[src/rtl/fifo_rd_pkg.sv]
`default_nettype none
// ============================================================================
// Module      : fifo_rd_pkg
// Description : Shared types and occupancy arithmetic for the FIFO read
//               stream adapter.
// Revision    : 1.0 - initial release
// ============================================================================
package fifo_rd_pkg;

    typedef enum logic [0:0] {
        RUN   = 1'b0,
        FLUSH = 1'b1
    } state_e;

    localparam int OCC_W = 2;

    // True when a new read still fits in the 2-entry buffer once the word in
    // flight lands; pop is added on the right so nothing can underflow.
    function automatic logic has_room(
        input logic [OCC_W-1:0] occ,
        input logic             inflight,
        input logic             pop
    );
        logic [OCC_W:0] w_used;
        logic [OCC_W:0] w_limit;
        w_used  = {1'b0, occ} + {{OCC_W{1'b0}}, inflight};
        w_limit = {{OCC_W{1'b0}}, pop} + (OCC_W+1)'(2);
        return (w_used < w_limit);
    endfunction

endpackage
`default_nettype wire

[src/rtl/fifo_rd_stream_adapter_if.sv]
`default_nettype none
// ============================================================================
// Module      : fifo_rd_stream_adapter_if
// Description : FIFO read port plus valid/ready stream bundle. The master
//               modport is the adapter, the slave modport is its environment.
// Revision    : 1.0 - initial release
// ============================================================================
interface fifo_rd_stream_adapter_if #(
    parameter int FIFO_WIDTH = 16
);

    logic [FIFO_WIDTH-1:0] fifo_data_out;
    logic                  fifo_empty;
    logic                  fifo_underflow;
    logic                  fifo_rd_en;
    logic [FIFO_WIDTH-1:0] m_data;
    logic                  m_valid;
    logic                  m_ready;

    modport master (
        input  fifo_data_out,
        input  fifo_empty,
        input  fifo_underflow,
        input  m_ready,
        output fifo_rd_en,
        output m_data,
        output m_valid
    );

    modport slave (
        output fifo_data_out,
        output fifo_empty,
        output fifo_underflow,
        output m_ready,
        input  fifo_rd_en,
        input  m_data,
        input  m_valid
    );

endinterface
`default_nettype wire

[src/rtl/fifo_rd_skid.sv]
`default_nettype none
// ============================================================================
// Module      : fifo_rd_skid
// Description : Two-entry circular skid buffer with push/pop/clear, exposing
//               occupancy and head data.
// Revision    : 1.0 - initial release
// ============================================================================
module fifo_rd_skid
    import fifo_rd_pkg::*;
#(
    parameter int FIFO_WIDTH = 16
) (
    input  logic                  clk,
    input  logic                  rst,
    input  logic                  i_push,
    input  logic                  i_pop,
    input  logic                  i_clear,
    input  logic [FIFO_WIDTH-1:0] i_data,
    output logic [OCC_W-1:0]      o_occ,
    output logic [FIFO_WIDTH-1:0] o_head
);

    logic [FIFO_WIDTH-1:0] r_mem [2];
    logic                  r_head;
    logic [OCC_W-1:0]      r_occ;
    logic                  w_wr_idx;

    // Tail sits one past head when one entry is held; with 0 or 2 held it
    // aliases head (when full, a push only happens alongside a pop).
    assign w_wr_idx = r_head ^ r_occ[0];

    always_ff @(posedge clk or posedge rst) begin
        if (rst) begin
            r_mem[0] <= '0;
            r_mem[1] <= '0;
            r_head   <= 1'b0;
            r_occ    <= '0;
        end else if (i_clear) begin
            r_occ <= '0;
        end else begin
            if (i_push) begin
                r_mem[w_wr_idx] <= i_data;
            end
            if (i_pop) begin
                r_head <= ~r_head;
            end
            case ({i_push, i_pop})
                2'b10:   r_occ <= r_occ + OCC_W'(1);
                2'b01:   r_occ <= r_occ - OCC_W'(1);
                default: r_occ <= r_occ;
            endcase
        end
    end

    assign o_occ  = r_occ;
    assign o_head = r_mem[r_head];

endmodule
`default_nettype wire

[src/rtl/fifo_rd_stream_adapter.sv]
`default_nettype none
// ============================================================================
// Module      : fifo_rd_stream_adapter
// Description : Turns a 1-cycle-latency FIFO read port into a full-throughput
//               valid/ready stream, with flush, underflow sticky and beat count.
// Revision    : 1.0 - initial release
// ============================================================================
module fifo_rd_stream_adapter
    import fifo_rd_pkg::*;
#(
    parameter int FIFO_WIDTH = 16,
    parameter int CNT_WIDTH  = 16
) (
    input  logic                             clk,
    input  logic                             rst,
    fifo_rd_stream_adapter_if.master         bus,
    input  logic                             flush,
    input  logic                             clr_stats,
    output logic                             err_underflow,
    output logic [CNT_WIDTH-1:0]             word_cnt
);

    localparam logic [0:0] c_ST_RUN   = RUN;
    localparam logic [0:0] c_ST_FLUSH = FLUSH;

    logic [0:0]            r_state;
    logic                  r_inflight;
    logic                  r_err;
    logic [CNT_WIDTH-1:0]  r_cnt;
    logic [OCC_W-1:0]      w_occ;
    logic [FIFO_WIDTH-1:0] w_head;
    logic                  w_run;
    logic                  w_pop;
    logic                  w_push;
    logic                  w_clear;

    assign w_run   = (r_state == c_ST_RUN);
    assign w_pop   = bus.m_valid && bus.m_ready;
    // A word landing in the flush cycle is dropped together with the buffer.
    assign w_push  = r_inflight && w_run && !flush;
    assign w_clear = w_run && flush;

    // rst gates the request so it is low as soon as reset asserts.
    assign bus.fifo_rd_en = !rst && w_run && !flush && !bus.fifo_empty &&
                            has_room(w_occ, r_inflight, w_pop);

    assign bus.m_valid = w_run && (w_occ != '0);
    assign bus.m_data  = w_head;

    fifo_rd_skid #(
        .FIFO_WIDTH (FIFO_WIDTH)
    ) u_skid (
        .clk     (clk),
        .rst     (rst),
        .i_push  (w_push),
        .i_pop   (w_pop),
        .i_clear (w_clear),
        .i_data  (bus.fifo_data_out),
        .o_occ   (w_occ),
        .o_head  (w_head)
    );

    always_ff @(posedge clk or posedge rst) begin
        if (rst) begin
            r_state    <= c_ST_RUN;
            r_inflight <= 1'b0;
        end else begin
            r_inflight <= bus.fifo_rd_en;
            case (r_state)
                c_ST_RUN: begin
                    if (flush) begin
                        r_state <= c_ST_FLUSH;
                    end
                end
                c_ST_FLUSH: begin
                    if (!r_inflight && !flush) begin
                        r_state <= c_ST_RUN;
                    end
                end
                default: r_state <= c_ST_RUN;
            endcase
        end
    end

    always_ff @(posedge clk or posedge rst) begin
        if (rst) begin
            r_err <= 1'b0;
            r_cnt <= '0;
        end else begin
            if (bus.fifo_underflow) begin
                r_err <= 1'b1;
            end else if (clr_stats) begin
                r_err <= 1'b0;
            end

            if (clr_stats) begin
                r_cnt <= '0;
            end else if (w_pop && (r_cnt != '1)) begin
                r_cnt <= r_cnt + CNT_WIDTH'(1);
            end
        end
    end

    assign err_underflow = r_err;
    assign word_cnt      = r_cnt;

endmodule
`default_nettype wire

[src/flat_wrapper.sv]
// flat-port wrapper written by rule: the top's interface ports become plain ports
module fifo_rd_stream_adapter_flat import fifo_rd_pkg::*;
#(
    parameter int FIFO_WIDTH = 16,
    parameter int CNT_WIDTH  = 16
)
  (clk, rst, flush, clr_stats, err_underflow, word_cnt, bus_fifo_data_out, bus_fifo_empty, bus_fifo_underflow, bus_m_ready, bus_fifo_rd_en, bus_m_data, bus_m_valid);
  fifo_rd_stream_adapter_if #(.FIFO_WIDTH(FIFO_WIDTH)) bus_i ();
  input  logic clk;
  input  logic rst;
  input  logic flush;
  input  logic clr_stats;
  output logic err_underflow;
  output logic [CNT_WIDTH-1:0] word_cnt;
  input wire logic [$bits(bus_i.fifo_data_out)-1:0] bus_fifo_data_out;
  input wire logic [$bits(bus_i.fifo_empty)-1:0] bus_fifo_empty;
  input wire logic [$bits(bus_i.fifo_underflow)-1:0] bus_fifo_underflow;
  input wire logic [$bits(bus_i.m_ready)-1:0] bus_m_ready;
  output wire logic [$bits(bus_i.fifo_rd_en)-1:0] bus_fifo_rd_en;
  output wire logic [$bits(bus_i.m_data)-1:0] bus_m_data;
  output wire logic [$bits(bus_i.m_valid)-1:0] bus_m_valid;
  assign bus_i.fifo_data_out = bus_fifo_data_out;
  assign bus_i.fifo_empty = bus_fifo_empty;
  assign bus_i.fifo_underflow = bus_fifo_underflow;
  assign bus_i.m_ready = bus_m_ready;
  assign bus_fifo_rd_en = bus_i.fifo_rd_en;
  assign bus_m_data = bus_i.m_data;
  assign bus_m_valid = bus_i.m_valid;
  fifo_rd_stream_adapter #(.FIFO_WIDTH(FIFO_WIDTH), .CNT_WIDTH(CNT_WIDTH)) u_core (.clk(clk), .rst(rst), .bus(bus_i), .flush(flush), .clr_stats(clr_stats), .err_underflow(err_underflow), .word_cnt(word_cnt));
endmodule
[config.mk]
export PLATFORM = asap7
export DESIGN_NAME = fifo_rd_stream_adapter_flat
export DESIGN_NICKNAME = d
export VERILOG_FILES = /design/src/rtl/fifo_rd_pkg.sv /design/src/rtl/fifo_rd_stream_adapter_if.sv /design/src/rtl/fifo_rd_skid.sv /design/src/rtl/fifo_rd_stream_adapter.sv /design/src/flat_wrapper.sv
export SDC_FILE = /design/constraint.sdc
export NUM_CORES = 1
export LEC_CHECK = 0
export BUFFER_PORTS_ARGS = -buffer_cell BUFx3_ASAP7_75t_R
export CORE_ASPECT_RATIO = 0.5
export CORE_MARGIN = 1
export CORE_UTILIZATION = 55
export CORNER = BC
export CTS_BUF_LIST = BUFx8_ASAP7_75t_R BUFx16f_ASAP7_75t_R
export CTS_CLUSTER_SIZE = 20
export DETAILED_ROUTE_END_ITERATION = 10
export PLACE_DENSITY = 0.81
export SLEW_MARGIN = 20
export SYNTH_ARGS = -nofsm -noshare
export SYNTH_HDL_FRONTEND = slang
export SYNTH_SLANG_ARGS = --single-unit
[constraint.sdc]
# times in ps, capacitances in fF
create_clock -name clk -period 366 [get_ports clk]
set_input_delay 91.5 -clock clk [delete_from_list [all_inputs] [get_ports clk]]
set_output_delay 91.5 -clock clk [all_outputs]
set_load 1 [all_outputs]
[asap7_excerpts/config.mk]
# Some lines of asap7/config.mk
# The design's config.mk overrides what is set with ?=.
export DONT_USE_CELLS          = *x1p*_ASAP7* *xp*_ASAP7*
export DONT_USE_CELLS          += SDF* ICG*
export IO_PLACER_H             ?= M4
export IO_PLACER_V             ?= M5
export PLACE_DENSITY ?= 0.60
export MIN_ROUTING_LAYER       ?= M2
export MIN_CLK_ROUTING_LAYER   ?= M4
export MAX_ROUTING_LAYER       ?= M7
[asap7_excerpts/tech.lef]
# Some lines of asap7/lef/asap7_tech_1x_201209.lef
LAYER M1
  TYPE ROUTING ;
  DIRECTION VERTICAL ;
  PITCH 0.036 ;
  WIDTH 0.018 ;
END M1
LAYER M2
  TYPE ROUTING ;
  DIRECTION HORIZONTAL ;
  WIDTH 0.018 ;
  PITCH 0.045 0.036 ;
END M2
LAYER M3
  TYPE ROUTING ;
  DIRECTION VERTICAL ;
  PITCH 0.036 ;
  WIDTH 0.018 ;
END M3
LAYER M4
  TYPE ROUTING ;
  DIRECTION HORIZONTAL ;
  PITCH 0.048 ;
  WIDTH 0.024 ;
END M4
LAYER M5
  TYPE ROUTING ;
  DIRECTION VERTICAL ;
  PITCH 0.048 ;
  WIDTH 0.024 ;
END M5
LAYER M6
  TYPE ROUTING ;
  DIRECTION HORIZONTAL ;
  PITCH 0.064 ;
  WIDTH 0.032 ;
END M6
LAYER M7
  TYPE ROUTING ;
  DIRECTION VERTICAL ;
  PITCH 0.064 ;
  WIDTH 0.032 ;
  TYPE ROUTING ;
  DIRECTION VERTICAL ;
END M7
# Some lines of asap7/lef/asap7sc7p5t_28_R_1x_220121a.lef
SITE asap7sc7p5t
  CLASS CORE ;
  SIZE 0.054 BY 0.270 ;
END asap7sc7p5t
[asap7_excerpts/setRC.tcl]
# Some lines of asap7/setRC.tcl
# Resistance in kohm and capacitance in fF, per um of wire. Final timing uses extracted values instead.
set_layer_rc -layer M2 -resistance 4.62311E-02 -capacitance 1.84542E-01
set_layer_rc -layer M3 -resistance 3.63251E-02 -capacitance 1.53955E-01
set_layer_rc -layer M4 -resistance 2.03083E-02 -capacitance 1.89434E-01
set_layer_rc -layer M5 -resistance 1.93005E-02 -capacitance 1.71593E-01
set_layer_rc -layer M6 -resistance 1.18619E-02 -capacitance 1.76146E-01
set_layer_rc -layer M7 -resistance 1.25311E-02 -capacitance 1.47030E-01
set_wire_rc -signal -resistance 3.23151E-02 -capacitance 1.73323E-01
set_wire_rc -clock -resistance 5.13971E-02 -capacitance 1.44549E-01
[asap7_excerpts/cells.lib]
/* An excerpt, not the whole library; the values are those that the flow read. It holds, for a
   selection of cell families, the type with the most total area after synthesis of run 1. It also
   covers part of the worst setup path after layout of run 1. Delay tables are given for some arcs
   of that path, cut to the rows and columns near its slews and loads. The other tables are samples,
   cut to their first index points. Units and nominal conditions, the same in each file, are given
   once. Everything else is left out. */
/* asap7/lib/NLDM/asap7sc7p5t_AO_RVT_FF_nldm_211120.lib.gz */
library (asap7sc7p5t_AO_RVT_FF_nldm_211120) {
  delay_model : table_lookup;
  capacitive_load_unit (1,ff);
  leakage_power_unit : "1pW";
  time_unit : "1ps";
  voltage_unit : "1V";
  input_threshold_pct_fall : 50;
  input_threshold_pct_rise : 50;
  nom_temperature : 0;
  nom_voltage : 0.77;
  output_threshold_pct_fall : 50;
  output_threshold_pct_rise : 50;
  slew_lower_threshold_pct_fall : 10;
  slew_lower_threshold_pct_rise : 10;
  slew_upper_threshold_pct_fall : 90;
  slew_upper_threshold_pct_rise : 90;
  operating_conditions (PVT_0P77V_0C) {
    process : 1;
    temperature : 0;
    voltage : 0.77;
  }
  lu_table_template (delay_template_7x7_x1) {
    variable_1 : input_net_transition;
    variable_2 : total_output_net_capacitance;
  }
  cell (AO21x1_ASAP7_75t_R) {
    area : 0.08748;
    pin (Y) {
      direction : output;
      function : "(A1 * A2) + (B)";
      timing () {
        related_pin : "A2";
        timing_sense : positive_unate;
        timing_type : combinational;
        cell_rise (delay_template_7x7_x1) {
          index_1 ("5, 10, 20, 40, 80");
          index_2 ("0.72, 1.44");
          values ( \
            "12.3905, 14.6609", \
            "13.773, 16.0403", \
            "15.9433, 18.2661", \
            "18.6427, 20.9522", \
            "22.2918, 24.644" \
          );
        }
      }
    }
    pin (A1) {
      direction : input;
      capacitance : 0.620008;
      rise_capacitance : 0.620008;
      fall_capacitance : 0.611597;
    }
    pin (A2) {
      direction : input;
      capacitance : 0.634173;
      rise_capacitance : 0.634173;
      fall_capacitance : 0.634001;
    }
    pin (B) {
      direction : input;
      capacitance : 0.634463;
      rise_capacitance : 0.626818;
      fall_capacitance : 0.634463;
    }
  }
}
/* asap7/lib/NLDM/asap7sc7p5t_INVBUF_RVT_FF_nldm_220122.lib.gz */
library (asap7sc7p5t_INVBUF_RVT_FF_nldm_211120) {
  lu_table_template (delay_template_7x7_x1) {
    variable_1 : input_net_transition;
    variable_2 : total_output_net_capacitance;
  }
  cell (BUFx3_ASAP7_75t_R) {
    area : 0.08748;
    pin (Y) {
      direction : output;
      function : "A";
      timing () {
        related_pin : "A";
        timing_sense : positive_unate;
        timing_type : combinational;
        cell_rise (delay_template_7x7_x1) {
          index_1 ("10, 20");
          index_2 ("1.44, 2.88, 5.76");
          values ( \
            "13.1278, 14.7776, 17.6644", \
            "15.8255, 17.495, 20.3944" \
          );
        }
      }
    }
    pin (A) {
      direction : input;
      capacitance : 0.693513;
      rise_capacitance : 0.693366;
      fall_capacitance : 0.693513;
    }
  }
  cell (INVx1_ASAP7_75t_R) {
    area : 0.04374;
    leakage_power () {
      value : 32.6162;
    }
    pin (Y) {
      direction : output;
      function : "!A";
    }
    pin (A) {
      direction : input;
      capacitance : 0.683716;
      rise_capacitance : 0.683678;
      fall_capacitance : 0.683716;
    }
  }
}
/* asap7/lib/NLDM/asap7sc7p5t_OA_RVT_FF_nldm_211120.lib.gz */
library (asap7sc7p5t_OA_RVT_FF_nldm_211120) {
  power_lut_template (power_template_7x7_x1) {
    variable_1 : input_transition_time;
    variable_2 : total_output_net_capacitance;
  }
  cell (OA21x2_ASAP7_75t_R) {
    area : 0.10206;
    leakage_power () {
      value : 118.393;
    }
    pin (Y) {
      direction : output;
      function : "(A1 * B) + (A2 * B)";
      internal_power () {
        related_pin : "B";
        when : "(!A1 * A2)";
        rise_power (power_template_7x7_x1) {
          index_1 ("5, 10, 20");
          index_2 ("1.44, 2.88");
          values ( \
            "0.2211, 0.231332", \
            "0.215092, 0.224645", \
            "0.210249, 0.217085" \
          );
        }
      }
    }
    pin (A1) {
      direction : input;
      capacitance : 0.618357;
      rise_capacitance : 0.61012;
      fall_capacitance : 0.618357;
    }
    pin (A2) {
      direction : input;
      capacitance : 0.64849;
      rise_capacitance : 0.64849;
      fall_capacitance : 0.648421;
    }
    pin (B) {
      direction : input;
      capacitance : 0.636321;
      rise_capacitance : 0.636321;
      fall_capacitance : 0.629252;
    }
  }
}
/* asap7/lib/NLDM/asap7sc7p5t_SIMPLE_RVT_FF_nldm_211120.lib.gz */
library (asap7sc7p5t_SIMPLE_RVT_FF_nldm_250407) {
  lu_table_template (delay_template_7x7) {
    variable_1 : input_net_transition;
    variable_2 : total_output_net_capacitance;
  }
  cell (AND2x2_ASAP7_75t_R) {
    area : 0.08748;
    pin (Y) {
      direction : output;
      function : "(A * B)";
      timing () {
        related_pin : "B";
        timing_sense : positive_unate;
        timing_type : combinational;
        cell_fall (delay_template_7x7) {
          index_1 ("40, 80, 160");
          index_2 ("5.76, 11.52");
          values ( \
            "29.8863, 36.932", \
            "37.0757, 44.2087", \
            "47.404, 54.7516" \
          );
        }
      }
    }
    pin (A) {
      direction : input;
      capacitance : 0.565527;
      rise_capacitance : 0.565527;
      fall_capacitance : 0.554236;
    }
    pin (B) {
      direction : input;
      capacitance : 0.577011;
      rise_capacitance : 0.576139;
      fall_capacitance : 0.577011;
    }
  }
  cell (NAND2x1_ASAP7_75t_R) {
    area : 0.08748;
    cell_leakage_power : 73.0228;
    leakage_power () {
      value : 73.0228;
    }
    pin (Y) {
      direction : output;
      function : "(!A) + (!B)";
    }
    pin (A) {
      direction : input;
      capacitance : 1.07898;
      rise_capacitance : 1.07898;
      fall_capacitance : 1.04531;
    }
    pin (B) {
      direction : input;
      capacitance : 1.08055;
      rise_capacitance : 1.07894;
      fall_capacitance : 1.08055;
    }
  }
  cell (NOR2x1_ASAP7_75t_R) {
    area : 0.08748;
    pin (Y) {
      direction : output;
      function : "(!A * !B)";
      timing () {
        related_pin : "A";
        timing_sense : negative_unate;
        timing_type : combinational;
        cell_rise (delay_template_7x7) {
          index_1 ("10, 20, 40, 80");
          index_2 ("1.44, 2.88");
          values ( \
            "10.0696, 13.8263", \
            "12.0373, 16.2116", \
            "14.7139, 19.708", \
            "18.1744, 24.5239" \
          );
        }
      }
    }
    pin (A) {
      direction : input;
      capacitance : 1.08944;
      rise_capacitance : 1.05275;
      fall_capacitance : 1.08944;
    }
    pin (B) {
      direction : input;
      capacitance : 1.10419;
      rise_capacitance : 1.10419;
      fall_capacitance : 1.10223;
    }
  }
  cell (OR3x1_ASAP7_75t_R) {
    area : 0.08748;
    cell_leakage_power : 72.8067;
    leakage_power () {
      value : 72.8067;
    }
    pin (Y) {
      direction : output;
      function : "(A) + (B) + (C)";
    }
    pin (A) {
      direction : input;
      capacitance : 0.653695;
      rise_capacitance : 0.653695;
      fall_capacitance : 0.652467;
    }
    pin (B) {
      direction : input;
      capacitance : 0.613187;
      rise_capacitance : 0.60146;
      fall_capacitance : 0.613187;
    }
    pin (C) {
      direction : input;
      capacitance : 0.646268;
      rise_capacitance : 0.633163;
      fall_capacitance : 0.646268;
    }
  }
}
/* asap7/lib/NLDM/asap7sc7p5t_SEQ_RVT_FF_nldm_220123.lib */
library (asap7sc7p5t_SEQ_RVT_FF_nldm_220123) {
  power_lut_template (passive_power_template_7x1) {
    variable_1 : input_transition_time;
  }
  cell (DFFASRHQNx1_ASAP7_75t_R) {
    area : 0.37908;
    leakage_power () {
      value : 190.671;
    }
    pin (QN) {
      direction : output;
      function : "IQN";
    }
    pin (CLK) {
      direction : input;
      capacitance : 0.503152;
      rise_capacitance : 0.503152;
      fall_capacitance : 0.502958;
      internal_power () {
        when : "(!D * !RESETN * !SETN * !QN)";
        rise_power (passive_power_template_7x1) {
          index_1 ("5, 10, 20");
          values ( \
            "0.3345, 0.32966, 0.324972" \
          );
        }
      }
    }
    pin (D) {
      direction : input;
      capacitance : 0.623429;
      rise_capacitance : 0.623429;
      fall_capacitance : 0.620511;
    }
    pin (RESETN) {
      direction : input;
      capacitance : 0.802909;
      rise_capacitance : 0.802909;
      fall_capacitance : 0.800303;
    }
    pin (SETN) {
      direction : input;
      capacitance : 1.16446;
      rise_capacitance : 1.16211;
      fall_capacitance : 1.16446;
    }
    ff (IQN,IQNN) {
      clear : "!SETN";
      clocked_on : "CLK";
      next_state : "!D";
      preset : "!RESETN";
    }
  }
}
== After elaboration in Yosys (flattened, before gate mapping) ==
Index checks and enable logic that the tools add are counted.

* Add/subtract/negate cells: 5
* Magnitude comparators: 4
* Equality and inequality tests: 3
* Muxes and demuxes: 15
* Bitwise gates (word level): 6
* Reduce and logical (&&, ||, !) cells: 22

{| class="wikitable"
|+ Operators by type and width
! cell !! number
|-
| $mux 16 || 6
|-
| $bwmux 32 || 1
|-
| $add 16x1->16 const B || 1
|-
| $demux 16 s1 || 1
|-
| $ne 16x16->1 const B || 1
|-
| $logic_and 1x1->1 || 12
|-
| $reduce_bool 2->1 || 3
|-
| $ge 2x2->1 const B || 2
|-
| $logic_not 1->1 || 4
|-
| $mux 1 || 4
|-
| $not 1->2 || 2
|-
| $pmux 2 s2 || 1
|-
| $reduce_and 2->1 || 2
|-
| $add 1x2->3 const B || 1
|-
| $add 2x1->3 || 1
|-
| $lt 3x3->1 || 1
|-
| $not 1->1 || 3
|-
| $reduce_bool 3->1 || 1
|-
| $add 2x1->2 const B || 1
|-
| $eq 2x1->1 const B || 1
|-
| $eq 2x2->1 const B || 1
|-
| $lt 2x1->1 const B || 1
|-
| $mux 2 || 1
|-
| $pmux 1 s2 || 1
|-
| other kinds (2) || 2
|}

* Register bits after elaboration: 54
* Bits of input ports: 23
* Output and inout bits: 35
* Word-level logic and storage cells: 63

== Depth between registers and ports, before layout ==
Gate-level depths: netlist of run 1.

* Word-level depth: 7
* Mapped depth: 7
* Mapped depth without buffers: 5

== Cells and area by module ==
A second synthesis of run 1 with hierarchy kept.

* Cells, all modules: 292
* Area total of the unflattened synthesis: 41.728 um^2

{| class="wikitable"
|+ Modules (own cells, without submodules)
! module !! instances !! cells an instance !! area each (um^2) !! seq. area each (um^2)
|-
| fifo_rd_skid || 1 || 178 || 25.982 || 13.268
|-
| fifo_rd_stream_adapter || 1 || 114 || 15.746 || 7.203
|}

== Worst setup path after synthesis of run 1 ==
Ideal clock, no wire load.

* Path type: input-to-output
* Start point: input port rst
* End point: output port bus_fifo_rd_en
* Arrival time: 259.2 ps
* Data required time: 274.5 ps
* Path slack: 15.3 ps
* Cell stages on the path: 2
* Buffers on the path: 0
* Cells stage by stage: INVx1 AND5x1

* Cells in the longest elaborated chain, start to end: 5

{| class="wikitable"
|+ RTL lines
! what !! RTL line !! text
|-
| start, declared || flat_wrapper.sv:10 || <nowiki>input logic rst;</nowiki>
|-
| $logic_not 1->1 || fifo_rd_stream_adapter.sv:44 || <nowiki>assign bus.fifo_rd_en = !rst && w_run && !flush && !bus.fifo_empty &&</nowiki>
|-
| $logic_and 1x1->1 (4 in series) || fifo_rd_stream_adapter.sv:44 ||
|-
| end, declared || flat_wrapper.sv:19 || <nowiki>output wire logic [$bits(bus_i.fifo_rd_en)-1:0] bus_fifo_rd_en;</nowiki>
|}

No other way between the ends.

== Final worst setup path of run 1 ==
* Start point: register u_core.u_skid.r_occ[0] (netlist: u_core.u_skid.o_occ[0])
* End point: output port bus_fifo_rd_en

* Cells in the longest elaborated chain, start to end: 6
* Elaborated cells on any way between the ends: 7
* Classes of those cells: add/sub (2); order compare (1); reduce/logical (4)

{| class="wikitable"
|+ RTL lines
! what !! RTL line !! text
|-
| start, declared || fifo_rd_skid.sv:25 || <nowiki>logic [OCC_W-1:0] r_occ;</nowiki>
|-
| start signal, assigned || fifo_rd_skid.sv:48 || <nowiki>2'b10: r_occ <= r_occ + OCC_W'(1);</nowiki>
|-
| start signal, assigned || fifo_rd_skid.sv:49 || <nowiki>2'b01: r_occ <= r_occ - OCC_W'(1);</nowiki>
|-
| start signal, assigned || fifo_rd_skid.sv:50 || <nowiki>default: r_occ <= r_occ;</nowiki>
|-
| $reduce_bool 2->1 || fifo_rd_stream_adapter.sv:47 || <nowiki>assign bus.m_valid = w_run && (w_occ != '0);</nowiki>
|-
| $logic_and 1x1->1 || fifo_rd_stream_adapter.sv:47 ||
|-
| $logic_and 1x1->1 || fifo_rd_stream_adapter.sv:38 || <nowiki>assign w_pop = bus.m_valid && bus.m_ready;</nowiki>
|-
| $add 1x2->3 || fifo_rd_pkg.sv:27 || <nowiki>w_limit = {{OCC_W{1'b0}}, pop} + (OCC_W+1)'(2);</nowiki>
|-
| $lt 3x3->1 * || fifo_rd_pkg.sv:28 || <nowiki>return (w_used < w_limit);</nowiki>
|-
| $logic_and 1x1->1 * || fifo_rd_stream_adapter.sv:44 ||
|}

Mark *: on every way between the ends. The rest lies on a longest branch, timed or not.

== Cells and area after synthesis of run 1, for the excerpt's cell types ==
{| class="wikitable"
|+ Cells by type
! cell !! number !! area of all instances (um^2)
|-
| DFFASRHQNx1 || 54 || 20.470
|-
| OA21x2 || 49 || 5.001
|-
| NAND2x1 || 54 || 4.724
|-
| INVx1 || 41 || 1.793
|-
| OR3x1 || 14 || 1.225
|-
| AO21x1 || 10 || 0.875
|-
| NOR2x1 || 5 || 0.437
|-
| BUFx3 || 4 || 0.350
|-
| AND2x2 || 3 || 0.262
|-
| other types (22) || 63 || 6.823
|-
| total || 297 || 41.961
|}

== Slew, load and delay along the final worst setup path of run 1 ==
With extracted wires. A load is pins plus wire; the timer also models wire resistance, so a delay can differ from the table's value at that load.

* Path type: reg-to-output
* Clock arrival at the launching flip-flop: 36.7 ps

{| class="wikitable"
|+ Arc by arc
! cell !! pins !! edge in and out !! input wire delay (ps) !! slew at the input (ps) !! fanout !! load capacitance (fF) !! arc delay (ps)
|-
| DFFASRHQNx1 || CLK to QN || rise to fall || 0.0 || 13.4 || 8 || 6.65 || 60.7
|-
| AND2x2 || B to Y || fall to fall || 1.1 || 46.9 || 8 || 6.45 || 31.8
|-
| NOR2x1 || A to Y || fall to rise || 0.3 || 20.8 || 3 || 2.77 || 15.9
|-
| AO21x1 || A2 to Y || rise to rise || 0.2 || 21.8 || 1 || 0.79 || 16.4
|-
| AO21x1 || A2 to Y || rise to rise || 0.1 || 8.8 || 1 || 0.67 || 13.3
|-
| AND5x1 || E to Y || rise to rise || 0.0 || 8.0 || 2 || 1.52 || 31.9
|-
| BUFx3 || A to Y || rise to rise || 0.1 || 17.0 || 1 || 1.10 || 14.6
|}

* Arrival time: 223.3 ps
* Data required time: 274.5 ps
* Path slack: 51.2 ps

==> results of run 1 <==
[placed cells by master (no fill, tap or decap)]
| cell type | netlist | layout |
|---|---|---|
| AND2x2_ASAP7_75t_R | 3 | 3 |
| AND2x4_ASAP7_75t_R | 1 | 1 |
| AND3x1_ASAP7_75t_R | 8 | 8 |
| AND3x2_ASAP7_75t_R | 1 | 1 |
| AND5x1_ASAP7_75t_R | 1 | 1 |
| AO21x1_ASAP7_75t_R | 10 | 10 |
| AO21x2_ASAP7_75t_R | 1 | 1 |
| AOI21x1_ASAP7_75t_R | 3 | 3 |
| BUFx3_ASAP7_75t_R | 4 | 60 |
| BUFx8_ASAP7_75t_R | 0 | 5 |
| DFFASRHQNx1_ASAP7_75t_R | 54 | 54 |
| INVx1_ASAP7_75t_R | 41 | 41 |
| INVx2_ASAP7_75t_R | 0 | 2 |
| NAND2x1_ASAP7_75t_R | 54 | 54 |
| NAND2x2_ASAP7_75t_R | 1 | 1 |
| NOR2x1_ASAP7_75t_R | 5 | 5 |
| NOR2x2_ASAP7_75t_R | 1 | 1 |
| NOR3x1_ASAP7_75t_R | 1 | 1 |
| OA211x2_ASAP7_75t_R | 1 | 1 |
| OA21x2_ASAP7_75t_R | 49 | 49 |
| OAI21x1_ASAP7_75t_R | 8 | 8 |
| OR2x2_ASAP7_75t_R | 3 | 3 |
| OR3x1_ASAP7_75t_R | 14 | 14 |
| OR3x2_ASAP7_75t_R | 1 | 1 |
| OR4x1_ASAP7_75t_R | 10 | 10 |
| OR5x1_ASAP7_75t_R | 2 | 2 |
| TIEHIx1_ASAP7_75t_R | 1 | 54 |
| XNOR2x1_ASAP7_75t_R | 2 | 2 |
| XNOR2x2_ASAP7_75t_R | 4 | 4 |
| XOR2x2_ASAP7_75t_R | 1 | 1 |
[metal layers]
layer	vias to the layer above	routed length, microns	GRT usage, %
M3	156	382	16.3
M4	42	57	2.90
M5	0	37	2.92
M7	-	0	0
M1	1108	-	-
M2	1574	255	16.0
M6	0	0	0
[through the flow]
| step | cells | util [%] | power, mW | hold slack [ps] | area [sq um] |
|---|---|---|---|---|---|
| floorplan | 350 | - | 0.539 | 40.6 | 44.3 |
| global placement | 438 | 67.6 | 0.608 | 42.6 | 49.5 |
| detailed placement | 438 | 67.6 | 0.614 | 43.6 | 49.5 |
| CTS | 445 | 69.0 | 0.747 | 43.8 | 50.5 |
| global route | 445 | 69.0 | 0.768 | 45.2 | 50.5 |
| finish | 445 | 69.0 | 0.742 | 43.5 | 50.5 |
[layout make-up]
type                    count  area share, %
clock buffers               5           1.73
clock inverters             2          0.231
inverters                  41           3.55
multi-input cells         185           36.3
flip-flops and latches     54           40.6
well taps                  44           2.54
tie cells                  54           4.68
repair buffers             60           10.4
[registers in the layout, summed over array words and instances, names as in the netlist]
name and cells:
u_core.u_skid.r_mem 32, u_core.word_cnt 16, u_core.u_skid.o_occ 2, u_core.err_underflow 1
u_core.r_inflight 1, u_core.r_state 1, u_core.u_skid.r_head 1
[worst max-delay path, stage by stage (launching register included)]
cell	delay [ps]
DFFASRHQNx1_ASAP7_75t_R	61
AND2x2_ASAP7_75t_R	32
NOR2x1_ASAP7_75t_R	16
AO21x1_ASAP7_75t_R	16
AO21x1_ASAP7_75t_R	13
AND5x1_ASAP7_75t_R	32
BUFx3_ASAP7_75t_R	15
[power groups by stage]
stage / logic [mW] / registers [mW] / clock network [mW]
finish: 0.294 / 0.314 / 0.134
global route: 0.308 / 0.317 / 0.143
CTS: 0.297 / 0.314 / 0.136
detailed placement: 0.296 / 0.318 / 0
global placement: 0.291 / 0.317 / 0
floorplan: 0.228 / 0.311 / 0
[cells by family (layout without fill, tap and decap cells)]
logic type | count (synthesis) | in the layout | synth area share, %
xor+xnor | 7 | 7 | 2.74
compound gates | 72 | 72 | 17.6
other cells | 1 | 54 | 0.104
simple gates | 106 | 106 | 23.3
flops | 54 | 54 | 48.8
buf+inv | 57 | 108 | 7.47
[path summary, 6_finish.rpt]
kind	startpoint	endpoint	slack, ps	cells past startpoint
worst min-delay path	u_core.word_cnt[15]$_DFFE_PP0P_	u_core.word_cnt[15]$_DFFE_PP0P_	44	1
worst min register to register	u_core.word_cnt[15]$_DFFE_PP0P_	u_core.word_cnt[15]$_DFFE_PP0P_	44	1
worst max register to register	u_core.r_state$_DFF_PP0_	u_core.u_skid.r_mem[2]$_DFFE_PP0P_	141	5
worst max-delay path	u_core.u_skid.o_occ[0]$_DFFE_PP0P_	bus_fifo_rd_en	51	6
max in group asynchronous	rst	u_core.u_skid.r_mem[19]$_DFFE_PP0P_	247	3
min in group asynchronous	rst	u_core.r_inflight$_DFF_PP0_	92	3
==> results.txt, run 1 <==
- Run status: finished clean
- For this run, asynchronously set or reset flops after synthesis account for 100%.
- Setup total negative slack on the finished layout was measured at 0 ps.
- Dividing the final minimum period by the clock period gives 86.0%.
- Longest Clk Path Bufs: 2
- Compared with the post-synthesis result, the final layout area differs by 20.3%.
- 1st-iter DRT viols: 91
* Static leakage: 27.3 nW
- Clock tree synthesis selected as its root buffer the cell BUFx8_ASAP7_75t_R.
- DRC viols: 0
- The congestion estimate from routability-driven global placement came to 0.547.
* Largest cells by area after synthesis: DFFASRHQNx1_ASAP7_75t_R (49%), OA21x2_ASAP7_75t_R (12%), NAND2x1_ASAP7_75t_R (11%), INVx1_ASAP7_75t_R (4.3%), OR3x1_ASAP7_75t_R (2.9%)
* Die area: 117 sq um
- The H-tree was split into 2 levels.
- In the synthesized netlist, the cells that appear most often are DFFASRHQNx1_ASAP7_75t_R (54), NAND2x1_ASAP7_75t_R (54), OA21x2_ASAP7_75t_R (49).
- Hold repair after CTS inserted 0 buffers.
- Summing every instance area after synthesis gives roughly 42 sq um.
- After detailed routing, the average wire length per cell comes to roughly 1.6 microns.
* Register bit total from synthesis: between 50 and 60
- Final net count: about 420
* Storage element area: between 20 and 25 sq um
- The number of pins exceeding their max-slew limit in the final report was 0.
- FMAX: roughly 3.2 GHz
- Chip height: between 8 and 9 microns
- Yosys warnings: 1
- In this run the power spent charging and discharging nets is around 0.23 mW.
- In this run the worst path has a maximum fanout of 8.
- Count of port buffers added during placement: between 50 and 60
- In this run the count of I/O pins placed on the die edge is between 50 and 60.
* Clock-pin slew on the worst setup and hold paths: ~14 ps
- Number of standard-cell rows in the floorplan: 22
* Buffer count from post-CTS setup fixing: 0
- Dividing total power by cell area gives a power density of 14,700 mW/mm^2.
- At the placement stage, the worst setup path has a slack of ~66 ps.
* Area of the multi-input gates: between 15 and 20 sq um
* Kind of end point of the critical path: output pin
- Minimum clock period: 315 ps
- Max-cap violations in this run came to 0.
* Filler instances: a little under 400
- In this run, CTS created clock tree buffers numbering 5.
- Number of global-route vias before repair: 2,800
- Clock share of power: between 15 and 20%
- Data on the critical path is required at its endpoint by approximately 270 ps.
- For this block, the routed nets add up to 732 microns of wire.
- In the global route stage, overall resource usage came out at between 7 and 8%.
- Across the VDD grid, the largest voltage drop is ~5.8 mV.
* TritonCTS clock tree: done
- For this configuration, the core starts out at a cell density of a little under three fifths.
- Count of unique library cells instantiated by Yosys: 31
- Gates resized during post-CTS repair numbered 0.
- Using the TritonRoute via totals, the vias-per-cell ratio works out to 6.47.
- The worst setup path is of the flip-flop to output pin kind.
* Clock sink total: 54
- In this run the worst hold path is classified as flip-flop to flip-flop.
* Clock latency on the worst-skew pair: between 30 and 40 ps
- Setup violations remaining at the end of the flow were counted as 0.
- Share of power burned in combinational logic: about 40%
- Share of final-layout standard cells stronger than drive strength 1: 33.4%
- Once detail routing completed, the nets flagged for antenna violations numbered 0.
- The HPWL after detailed placement is about 520 microns.
* Diodes inserted: 0
- The share of total power dissipated in sequential elements is between 40% and 50%.
- Pin count of the biggest net entering global routing: 55
- Measured along the x axis, the die boundary spans 14.4 microns.
- Post-synthesis cell type with the largest combined area: DFFASRHQNx1_ASAP7_75t_R
- Mean post-synth cell area: 0.141 sq um
* Type of origin of the critical path: flip-flop
- Worst setup margin: roughly 51 ps
- Relative slew slack: ~61%
- Area share of the largest cell type after synthesis: approximately 49%
* Hold violation total from the final report: 0
- The clock arrives with around 2.1 ps of skew.
- Among all flip-flop cells after synthesis, the most frequent one is DFFASRHQNx1_ASAP7_75t_R.
- Summing the sequential cell areas from Yosys gives between 40% and 50% of the chip area.
- Total congestion overflow after global routing: 0
- At the pin with the least slew margin, the transition time is between 100 and 150 ps.
- Synthesized instance count: approximately 300
* Switching fraction of total power: 31.5%
- The first global-routing pass estimated about 1200 microns of wire.
- Data arrival at the endpoint of the critical path: 223 ps
* Cell-internal power: 0.509 mW
- Number of vias after detailed routing: between 2,000 and 3,000
- Setup repair after global routing missed its margin: false
* Number of optimization iterations in the first detailed-route pass: 4
- After floorplanning, the core was sized to cover approximately 73 sq um.
Power figures use the tool's default switching activity.
==> inputs of run 2 (changes only) <==
REMOVE_ABC_BUFFERS = 1   (was default)
==> run 2 against run 1 <==
- clock-buffer cell count is the same
- worst hold slack better by 0.73 ps
- routed wire length increased by 0.14%
- sequential power about the same
- critical path depth unchanged
- total power is 0.17% higher
- register-to-register slack is essentially flat
- die area stayed put
- core utilization is 0.060 points higher
- cell count increased by 0.22%
- first-iteration DRC count fell by 16%
- sequential cell count unchanged
- critical path type unchanged
- critical endpoint unchanged
- largest power group unchanged
==> results.txt, run 2 (synthesized netlist as in run 1, its figures left out) <==
* Run status: finished clean
- Die area: about 120 sq um
* Number of vias after detailed routing: slightly below 3,000
- In this design, the stage delay of the slowest critical-path cell is just over 60 ps.
- Final instance area: ~51 sq um
- After routing, the total negative slack on setup checks comes to 0 ps.
- Total clock buffers created by CTS: 5
- Routability-driven placement finished with a final weighted congestion of 0.543.
- Number of standard-cell rows in the floorplan: 22
- Total congestion overflow after global routing: 0
- Reg2reg start: u_core.r_state$_DFF_PP0_
- Counting instances, the worst hold path has a depth of 1.
- The later pin in the worst-skew pair is clocked with a latency of 38 ps.
- Power spread over the standard cell area amounts to approximately 15,000 mW/mm^2.
* Min-delay src: u_core.word_cnt[15]$_DFFE_PP0P_
- Data arrival at the endpoint of the critical path: roughly 230 ps
* Global-route wire length before repair: between 1000 and 1500 microns
- STA puts the critical path data required time at 275 ps.
* Standard cell area after detailed placement: between 40 and 50 sq um
- Derived from the worst setup path, the maximum achievable clock frequency is between 3 and 4 GHz.
* Initial core utilization: ~57%
- Before antenna repair, the detailed router went through 4 iterations.
* 1st-iter DRT viols: 76
* Hold violation total from the final report: 0
- Headroom to the max-slew limit came out at approximately three fifths.
- The register with the most flip-flops in the final layout is u_core.u_skid.r_mem.
- The library cell used most frequently in the layout, excluding fill and tap cells, is BUFx3_ASAP7_75t_R.
- Once the clock tree was built, the setup fixing pass inserted 0 buffers.
- In this run the worst hold path is classified as flip-flop to flip-flop.
- 0 antenna diodes ended up in the layout.
* Most used cell, CP: AO21x1_ASAP7_75t_R
- Reg2reg path depth: 5
- Number of gates resized after CTS: 0
- Hold timing on the final database bottoms out at a slack of between 40 and 50 ps.
* DRC viols: 0
- The worst path uses 86.6% of the clock period.
- Count of port buffers added during placement: 57
- Slew @ Worst Pin: 122 ps
* Max-cap check violation count: 0
- Clk root buf: BUFx8_ASAP7_75t_R
- In the layout the commonest cells are BUFx3_ASAP7_75t_R (60), NAND2x1_ASAP7_75t_R (54), DFFASRHQNx1_ASAP7_75t_R (54), TIEHIx1_ASAP7_75t_R (54), OA21x2_ASAP7_75t_R (49).
- Minimum clock period: 317 ps
- The via count of the first global-routing pass came to approximately 2,800.
- After clock tree synthesis, the clock-pin slew on the worst setup and hold paths is between 10 and 15 ps.
* Total Routing Usage GR: between 8 and 9%
- Die width: 14.4 microns
- Flip-flop count of the largest register, all copies and words added: 32
- Static leakage: around 27 nW
* Core region area: 73.1 sq um
* Pin count of the biggest net entering global routing: 55
* TritonCTS clock tree: done
- Chip height: about 8.2 microns
- Across the routed clock network, the largest skew measured is between 2 and 2.5 ps.
- Dividing the detail-routed wire length by the instance count gives 1.64 microns.
- Ordered list of cells on the worst path: AND2x2 > NOR2x1 > AO21x1 > AO21x1 > AND5x1 > BUFx3
- Max-slew violations: 0
* H-tree levels: 2
- Detail Placement HPWL: about 530 microns
- The kind of cell with the highest combined delay along the critical path is simple AND/OR/NAND/NOR gates.
- Boundary pin count: just under 60
- Cell with the largest stage delay on the worst path: DFFASRHQNx1_ASAP7_75t_R
- Setup repair after global routing left no endpoint under its margin.
- Maximum fanout encountered on the critical timing path: 8
- Type of origin of the critical path: flip-flop
* Final net count: 424
* Area Overhead vs Synth: 20.4%
- The worst hold path terminates at u_core.word_cnt[15]$_DFFE_PP0P_.
- The worst register-to-register path ends at u_core.u_skid.r_mem[7]$_DFFE_PP0P_.
- Flop2flop setup slack: approximately 140 ps
- The longest clock path from root to sink contains 2 buffers.
* Kind of end point of the critical path: output pin
- The routed design has about 730 microns of wire.
* Classification of the worst setup path: flip-flop to output pin
- Per-cell via count in the routed design: between 6 and 7
- In this run the remaining antenna-violating nets after routing total 0.
* Buffers plus inverters on the worst setup path: 1
* Number of failing setup endpoints in the final timing report: 0
- Highest ir drop seen on vdd: approximately 5.1 mV
- The clock net in this run drives a total of 54 sinks.
- In this run, post-CTS hold repair placed 0 buffers.
- Of the cells placed in the final design, the portion with a size suffix greater than 1 is roughly a third.
## run 2: cell types whose count changed in the layout (fill, tap and decap cells not counted), sizes merged
cell,previous run,this run
INV,43,44
## run 2: routing by layer
metal	track usage [%]	wire length (microns)	vias up	part of all wire, %
M5	3.21	39	0	5.3
M2	16.4	254	1583	35
M4	2.84	56	45	7.6
M1	-	-	1110	-
M3	17.0	382	185	52
M6	0	0	0	0
M7	0	0	-	0
## run 2: worst max-delay path by stage
stage / start / end / slack (ps) / cells past startpoint
detailed placement: bus_m_ready / bus_fifo_rd_en / 65 / 7
global placement: bus_m_ready / bus_fifo_rd_en / 68 / 7
global route: u_core.u_skid.o_occ[0]$_DFFE_PP0P_ / bus_fifo_rd_en / 44 / 6
CTS: u_core.u_skid.o_occ[0]$_DFFE_PP0P_ / bus_fifo_rd_en / 51 / 6
floorplan: rst / bus_fifo_rd_en / 15 / 2
finish: u_core.u_skid.o_occ[0]$_DFFE_PP0P_ / bus_fifo_rd_en / 49 / 6
## run 2: where the power goes
group          switching [mW]  leakage, nW  internal, mW
Clock                  0.0705        0.843        0.0649
Combinational           0.117         20.1         0.177
Sequential             0.0470         6.32         0.268
## run 2: per-stage QoR
| step | setup WS, ps | cells | total power, mW | utilization, % |
|---|---|---|---|---|
| floorplan | 15.3 | 334 | 0.529 | - |
| global placement | 68.4 | 438 | 0.608 | 67.6 |
| detailed placement | 64.5 | 438 | 0.614 | 67.6 |
| CTS | 50.8 | 446 | 0.749 | 69.1 |
| global route | 43.8 | 446 | 0.769 | 69.1 |
| finish | 49.0 | 446 | 0.744 | 69.1 |
## run 2: area by class of cell
class	count	area, sq um
fill	395	22.6
clock inverter	3	0.160
multi-input combinational	185	18.3
timing repair buffer	60	5.25
tap	44	1.28
sequential	54	20.5
clock buffer	5	0.875
inverter	41	1.79
tie	54	2.36
